<file path="src/rtl/div_pkg.sv">
// Shared types and helpers for the sequential restoring divider.
package div_pkg;

  typedef enum logic [1:0] {
    IDLE = 2'd0,
    CALC = 2'd1,
    DONE = 2'd2
  } state_e;

  // Width of the iteration counter that counts NBITS-1 down to 0.
  function automatic int cnt_width(input int nbits);
    return (nbits <= 2) ? 1 : $clog2(nbits);
  endfunction

endpackage

</file>
<file path="src/rtl/cla_subtractor.sv">
// Combinational W-bit subtractor: a - b computed as a + ~b + 1 with a
// carry-lookahead carry network. borrow is high when b > a.
module cla_subtractor #(
  parameter int W = 5
) (
  input  logic [W-1:0] a,
  input  logic [W-1:0] b,
  output logic [W-1:0] diff,
  output logic         borrow
);

  logic [W-1:0] g;
  logic [W-1:0] p;
  logic [W:0]   c;
  logic         pp;
  logic         cc;

  assign g = a & ~b;
  assign p = a ^ ~b;

  // Each carry is expanded as a flat sum of generate terms gated by the
  // propagate chain above them, plus the fully propagated carry-in.
  always_comb begin
    c    = '0;
    c[0] = 1'b1;
    pp   = 1'b1;
    cc   = 1'b0;
    for (int unsigned i = 0; i < W; i++) begin
      pp = 1'b1;
      cc = 1'b0;
      for (int unsigned k = 0; k <= i; k++) begin
        cc = cc | (g[i-k] & pp);
        pp = pp & p[i-k];
      end
      cc       = cc | (pp & c[0]);
      c[i+1]   = cc;
    end
  end

  assign diff   = p ^ c[W-1:0];
  assign borrow = ~c[W];

endmodule

</file>
<file path="src/rtl/seq_restoring_divider.sv">
// Multi-cycle unsigned restoring divider, one quotient bit per cycle,
// valid/ready handshake on both sides.
// Optional macro DIV_ZERO_SHORTCUT_EN: a zero divisor skips the iterations
// and flags div_by_zero while the result is presented.
module seq_restoring_divider
  import div_pkg::*;
#(
  parameter int NBITS = 4
) (
  input  logic             clk,
  input  logic             rst_n,
  input  logic             in_valid,
  output logic             in_ready,
  input  logic [NBITS-1:0] dividend,
  input  logic [NBITS-1:0] divisor,
  output logic             out_valid,
  input  logic             out_ready,
  output logic [NBITS-1:0] quotient,
  output logic [NBITS-1:0] remainder,
  output logic             div_by_zero
);

  localparam int CW = cnt_width(NBITS);
  localparam int W  = NBITS + 1;

  state_e           state_q, state_d;
  logic [NBITS-1:0] d_q, d_d;
  logic [NBITS-1:0] q_q, q_d;
  logic [W-1:0]     r_q, r_d;
  logic [CW-1:0]    cnt_q, cnt_d;
  logic [W-1:0]     r_sh;
  logic [W-1:0]     diff;
  logic             borrow;
`ifdef DIV_ZERO_SHORTCUT_EN
  logic             dbz_q, dbz_d;
`endif

  // Shift the next dividend bit into the partial remainder.
  assign r_sh = {r_q[NBITS-1:0], q_q[NBITS-1]};

  cla_subtractor #(.W(W)) u_sub (
    .a      (r_sh),
    .b      ({1'b0, d_q}),
    .diff   (diff),
    .borrow (borrow)
  );

  // Next-state and datapath update for the IDLE -> CALC -> DONE sequence.
  always_comb begin
    state_d = state_q;
    d_d     = d_q;
    q_d     = q_q;
    r_d     = r_q;
    cnt_d   = cnt_q;
`ifdef DIV_ZERO_SHORTCUT_EN
    dbz_d   = dbz_q;
`endif
    case (state_q)
      IDLE: begin
        if (in_valid) begin
          d_d     = divisor;
          q_d     = dividend;
          r_d     = '0;
          cnt_d   = CW'(NBITS - 1);
          state_d = CALC;
`ifdef DIV_ZERO_SHORTCUT_EN
          dbz_d   = 1'b0;
          if (divisor == '0) begin
            q_d     = '1;
            r_d     = {1'b0, dividend};
            dbz_d   = 1'b1;
            state_d = DONE;
          end
`endif
        end
      end
      CALC: begin
        if (!borrow) begin
          r_d = diff;
          q_d = {q_q[NBITS-2:0], 1'b1};
        end else begin
          r_d = r_sh;
          q_d = {q_q[NBITS-2:0], 1'b0};
        end
        if (cnt_q == '0) begin
          state_d = DONE;
        end else begin
          cnt_d = cnt_q - CW'(1);
        end
      end
      DONE: begin
        if (out_ready) begin
          state_d = IDLE;
        end
      end
      default: state_d = IDLE;
    endcase
  end

  // State and datapath registers.
  always_ff @(posedge clk or negedge rst_n) begin
    if (!rst_n) begin
      state_q <= IDLE;
      d_q     <= '0;
      q_q     <= '0;
      r_q     <= '0;
      cnt_q   <= '0;
`ifdef DIV_ZERO_SHORTCUT_EN
      dbz_q   <= 1'b0;
`endif
    end else begin
      state_q <= state_d;
      d_q     <= d_d;
      q_q     <= q_d;
      r_q     <= r_d;
      cnt_q   <= cnt_d;
`ifdef DIV_ZERO_SHORTCUT_EN
      dbz_q   <= dbz_d;
`endif
    end
  end

  assign in_ready  = (state_q == IDLE);
  assign out_valid = (state_q == DONE);
  assign quotient  = q_q;
  assign remainder = r_q[NBITS-1:0];
`ifdef DIV_ZERO_SHORTCUT_EN
  assign div_by_zero = dbz_q & out_valid;
`else
  assign div_by_zero = 1'b0;
`endif

endmodule

</file>
<file path="config.mk">
export PLATFORM = ihp-sg13g2
export DESIGN_NAME = seq_restoring_divider
export DESIGN_NICKNAME = d
export VERILOG_FILES = /design/src/rtl/div_pkg.sv /design/src/rtl/cla_subtractor.sv /design/src/rtl/seq_restoring_divider.sv
export SDC_FILE = /design/constraint.sdc
export NUM_CORES = 1
export LEC_CHECK = 0
export BUFFER_PORTS_ARGS = -buffer_cell sg13g2_buf_2
export CAP_MARGIN = 40
export CORE_AREA = 20 20 83 86
export CTS_CLUSTER_SIZE = 5
export DETAILED_ROUTE_END_ITERATION = 10
export DIE_AREA = 0 0 103 106
export SKIP_LAST_GASP = 1
export SYNTH_ARGS = -nofsm -noshare
export SYNTH_HDL_FRONTEND = slang
export SYNTH_SLANG_ARGS = --single-unit
</file>
<file path="constraint.sdc">
create_clock -name clk -period 1.3 [get_ports clk]
set_input_delay 0.065 -clock clk [delete_from_list [all_inputs] [get_ports clk]]
set_output_delay 0.065 -clock clk [all_outputs]
set_load 0.02 [all_outputs]
</file>
==> flow_summary.html <==
<table>
<tr><th>Metric</th><th>Value</th></tr>
<tr><th colspan="2">Run status</th></tr>
<tr><td>Outcome</td><td>finished, final reports clean</td></tr>
<tr><th colspan="2">Finish</th></tr>
<tr><td>Final-stage net count</td><td>between 100 and 150</td></tr>
<tr><td>Non-Filler Cell Area, Final</td><td>~1900 um^2</td></tr>
<tr><td>Multi-input gate area in the final layout</td><td>~770 um^2</td></tr>
<tr><td>Area growth, synth to finish</td><td>16.7%</td></tr>
<tr><td>Number of antenna diodes</td><td>0</td></tr>
<tr><td>Share of final-layout standard cells stronger than drive strength 1</td><td>around 23%</td></tr>
<tr><td>Layout fillers</td><td>~230</td></tr>
<tr><td>Sequential standard cell area</td><td>between 700 and 800 um^2</td></tr>
<tr><td>Post-route core utilization</td><td>about 49%</td></tr>
<tr><th colspan="2">Clocking</th></tr>
<tr><td>Clock tree sinks</td><td>16</td></tr>
<tr><td>Clock tree from TritonCTS</td><td>built</td></tr>
<tr><td>Cell chosen for the clock root</td><td>sg13g2_buf_2</td></tr>
<tr><td>Clock transition at the registers of the reported paths</td><td>approximately 0.05 ns</td></tr>
<tr><td>Cts-stage hold buffer count</td><td>0</td></tr>
<tr><td>Max H-tree Level</td><td>2</td></tr>
<tr><td>Max Buffers Root-to-Sink</td><td>2</td></tr>
<tr><td>Worst-skew pair later-pin latency</td><td>approximately 0.18 ns</td></tr>
<tr><td>Total clock buffers created by CTS</td><td>5</td></tr>
<tr><th colspan="2">Run</th></tr>
<tr><td>Number of maximum-capacitance violations</td><td>0</td></tr>
<tr><th colspan="2">Routing</th></tr>
<tr><td>Total iterations of the first detailed-routing run</td><td>4</td></tr>
<tr><td>Remaining design rule violation count</td><td>0</td></tr>
<tr><td>Metal2 WL</td><td>1.62 mm</td></tr>
<tr><td>WL Metal3</td><td>between 1 and 1.5 mm</td></tr>
<tr><td>Vias per cell</td><td>6.00</td></tr>
<tr><td>First DRT Iteration DRCs</td><td>just over 70</td></tr>
<tr><td>Vias after detailed routing</td><td>768</td></tr>
<tr><td>Routed WL per cell</td><td>24.1 um</td></tr>
<tr><td>WL final</td><td>roughly 3 mm</td></tr>
<tr><td>DR WL Metal4</td><td>45 um</td></tr>
<tr><td>Number of nets with antenna violations after detailed routing</td><td>0</td></tr>
<tr><th colspan="2">Worst setup path</th></tr>
<tr><td>Worst endpoint data arrival time</td><td>roughly 1.3 ns</td></tr>
<tr><td>Data required time of the critical path</td><td>~1.4 ns</td></tr>
<tr><td>Setup CP Type</td><td>flop to flop</td></tr>
<tr><td>Cell-by-cell trace of the critical path</td><td>nand2b_1 &gt; and4_1 &gt; nand3b_1 &gt; a221oi_1 &gt; xnor2_1 &gt; o21ai_1</td></tr>
<tr><td>Slowest-stage cell, CP</td><td>sg13g2_dfrbpq_1</td></tr>
<tr><td>Crit path launch type</td><td>flop</td></tr>
<tr><td>Reg2reg setup slack</td><td>between 0.1 and 0.15 ns</td></tr>
<tr><td>Critical path endpoint category</td><td>flop</td></tr>
<tr><td>Peak per-stage delay on the critical path</td><td>0.25 ns</td></tr>
<tr><td>Max FO, Critical Path</td><td>6</td></tr>
<tr><th colspan="2">Place</th></tr>
<tr><td>Placed cell area</td><td>1820 um^2</td></tr>
<tr><td>Routability congestion estimate from global placement</td><td>roughly 0.52</td></tr>
<tr><td># port buffers</td><td>21</td></tr>
<tr><td>HPWL after detailed placement</td><td>2.47 mm</td></tr>
<tr><th colspan="2">Synthesis</th></tr>
<tr><td>#FFs+latches synth</td><td>16</td></tr>
<tr><td>Sequential fraction of the synthesis area</td><td>49.0%</td></tr>
<tr><td>Top FF cell, synth</td><td>sg13g2_dfrbpq_1</td></tr>
<tr><td>Post-synth top area share</td><td>around 49%</td></tr>
<tr><td>Avg Cell Area, Syn</td><td>between 15 and 20 um^2</td></tr>
<tr><td>Count of unique library cells instantiated by Yosys</td><td>24</td></tr>
<tr><td>Yosys warns</td><td>1</td></tr>
<tr><td>Most frequent cells after synthesis</td><td>16 x sg13g2_dfrbpq_1, 14 x sg13g2_o21ai_1, 11 x sg13g2_nand2_1</td></tr>
<tr><td>Number of nets produced by synthesis</td><td>110</td></tr>
<tr><td>Cell taking the most area after synthesis</td><td>sg13g2_dfrbpq_1</td></tr>
<tr><td>Top cells by area, synth</td><td>sg13g2_dfrbpq_1 49%, sg13g2_o21ai_1 7.9%, sg13g2_mux2_1 5.7%, sg13g2_nand2_1 5.0%, sg13g2_a21oi_1 4.5%</td></tr>
<tr><td>Library cell with the highest instance count after synthesis</td><td>sg13g2_dfrbpq_1</td></tr>
<tr><td>Cell area after synthesis</td><td>1600 um^2</td></tr>
<tr><td>Gate Count Post-Synth</td><td>98</td></tr>
<tr><th colspan="2">STA</th></tr>
<tr><td>Setup repair after global routing missed its margin</td><td>false</td></tr>
<tr><td>Worst Max-Slew Pin Slew</td><td>around 0.32 ns</td></tr>
<tr><td>Minimum period implied by the final worst setup slack</td><td>between 1 and 1.5 ns</td></tr>
<tr><td>Endpoints failing setup</td><td>0</td></tr>
<tr><td>Number of max-fanout violations in the final report</td><td>0</td></tr>
<tr><td>Number of hold violations in the final report</td><td>0</td></tr>
<tr><td>Hold slack final</td><td>between 0.07 and 0.08 ns</td></tr>
<tr><td>Maximum clock frequency</td><td>approximately 0.84 GHz</td></tr>
<tr><td>Share of the clock period used by the worst path after layout</td><td>between 90% and 100%</td></tr>
<tr><td>Worst Skew</td><td>about 0.0018 ns</td></tr>
<tr><td>Sum of negative setup slack</td><td>0 ns</td></tr>
<tr><td>Number of pins with negative max-slew slack in the final report</td><td>0</td></tr>
<tr><td>Max_slew headroom</td><td>87.3%</td></tr>
<tr><th colspan="2">Floorplan</th></tr>
<tr><td>Core box area</td><td>3770 um^2</td></tr>
<tr><td>Tap Cells</td><td>0</td></tr>
<tr><td>Initial cell density of the core</td><td>around 42%</td></tr>
<tr><td>Chip Width</td><td>103 um</td></tr>
<tr><td>Die Footprint</td><td>10900 um^2</td></tr>
<tr><td>Cell row count</td><td>16</td></tr>
<tr><td>Number of primary I/O pins</td><td>23</td></tr>
<tr><td>Height of the die</td><td>roughly 110 um</td></tr>
<tr><th colspan="2">GRT</th></tr>
<tr><td>Global-route wire length before repair</td><td>a little over 5 mm</td></tr>
<tr><td>Grt ovf</td><td>0</td></tr>
<tr><td>Initial antenna violation count</td><td>0</td></tr>
<tr><td>Largest net degree at the start of global routing</td><td>9</td></tr>
<tr><td>Total global-route track usage</td><td>under 10%</td></tr>
<tr><td>Number of global-route vias before repair</td><td>between 800 and 900</td></tr>
<tr><th colspan="2">Pwr</th></tr>
<tr><td>Total power density per cell area</td><td>roughly 1200 nW/um^2</td></tr>
<tr><td>Maximum VDD drop</td><td>around 0.0097 V</td></tr>
<tr><td>Leak Pwr</td><td>126 nW</td></tr>
<tr><th colspan="2">Min path</th></tr>
<tr><td>Path type of the worst min-delay path</td><td>input pin to flop</td></tr>
</table>
critical path: cells and delay by family, from the launching register on:
family	cells	cell delay (ns)
AO/OA/AOI/OAI	2	0.26
flip-flops	1	0.25
AND/OR/NAND/NOR	3	0.44
XOR/XNOR	1	0.13
power by group:
part | switching, W | internal (W)
sequential | 0.000141 | 0.000994
clock | 0.000101 | 0.0000759
combinational | 0.000547 | 0.000453
cell usage in the layout, fill, tap and decap left out, types with 4 or more instances in the layout:
| cell type | count |
|---|---|
| sg13g2_buf_1 | 6 |
| sg13g2_buf_2 | 26 |
| sg13g2_o21ai_1 | 14 |
| sg13g2_and2_1 | 7 |
| sg13g2_a21oi_1 | 8 |
| sg13g2_mux2_1 | 5 |
| sg13g2_nand2_1 | 11 |
| sg13g2_nor2_1 | 5 |
| sg13g2_dfrbpq_1 | 15 |
| sg13g2_inv_1 | 4 |
cells by family (layout without fill, tap and decap cells):
kind of cell,count (synthesis),after routing,share of synthesized area [%]
compound gates,29,29,18.1
xor+xnor,4,4,3.63
buf+inv,6,36,2.27
flops,16,16,49.0
mux,5,5,5.67
other cells,1,1,0.454
simple gates,37,37,20.9
worst paths after layout:
check                           cells past startpoint          end        start
worst min-delay path                                2       d_q[1]   divisor[1]
worst min register to register                      2  quotient[2]  quotient[2]
worst max register to register                      6       r_q[2]       r_q[1]
max in group asynchronous                           2       d_q[0]        rst_n
worst max-delay path                                6       r_q[2]       r_q[1]
min in group asynchronous                           1   state_q[1]        rst_n
layer usage:
layer	share of wire (%)	global-route usage (%)
Metal5	0	0
Metal2	53	11.2
Metal4	1.5	0
Metal3	46	6.95
registers in the layout, indices dropped and copies added (netlist names):
| signal | flops |
|---|---|
| cnt_q | 2 |
| d_q | 4 |
| quotient | 4 |
| r_q | 4 |
| state_q | 2 |
per-stage QoR:
step,power [W],setup slack (ns),instances
5_1_grt,0.00249,0.0101,128
2_1_floorplan,0.00184,0.152,98
4_1_cts,0.00232,0.0973,128
3_3_place_gp,0.00213,0.164,123
3_5_place_dp,0.00215,0.105,123
6_report,0.00231,0.103,128
layout make-up:
cell class | instances | share of cell area, %
clock buffer | 5 | 2.43
inverter | 4 | 1.17
multi-input combinational | 75 | 41.4
tie | 1 | 0.389
sequential | 16 | 42.1
timing repair buffer | 27 | 12.5
what timing repair did:
item,in CTS,in global routing
setup buffers,0,0
resized for setup,0,1
setup endpoints to repair,0,1
Power figures use the tool's default switching activity.
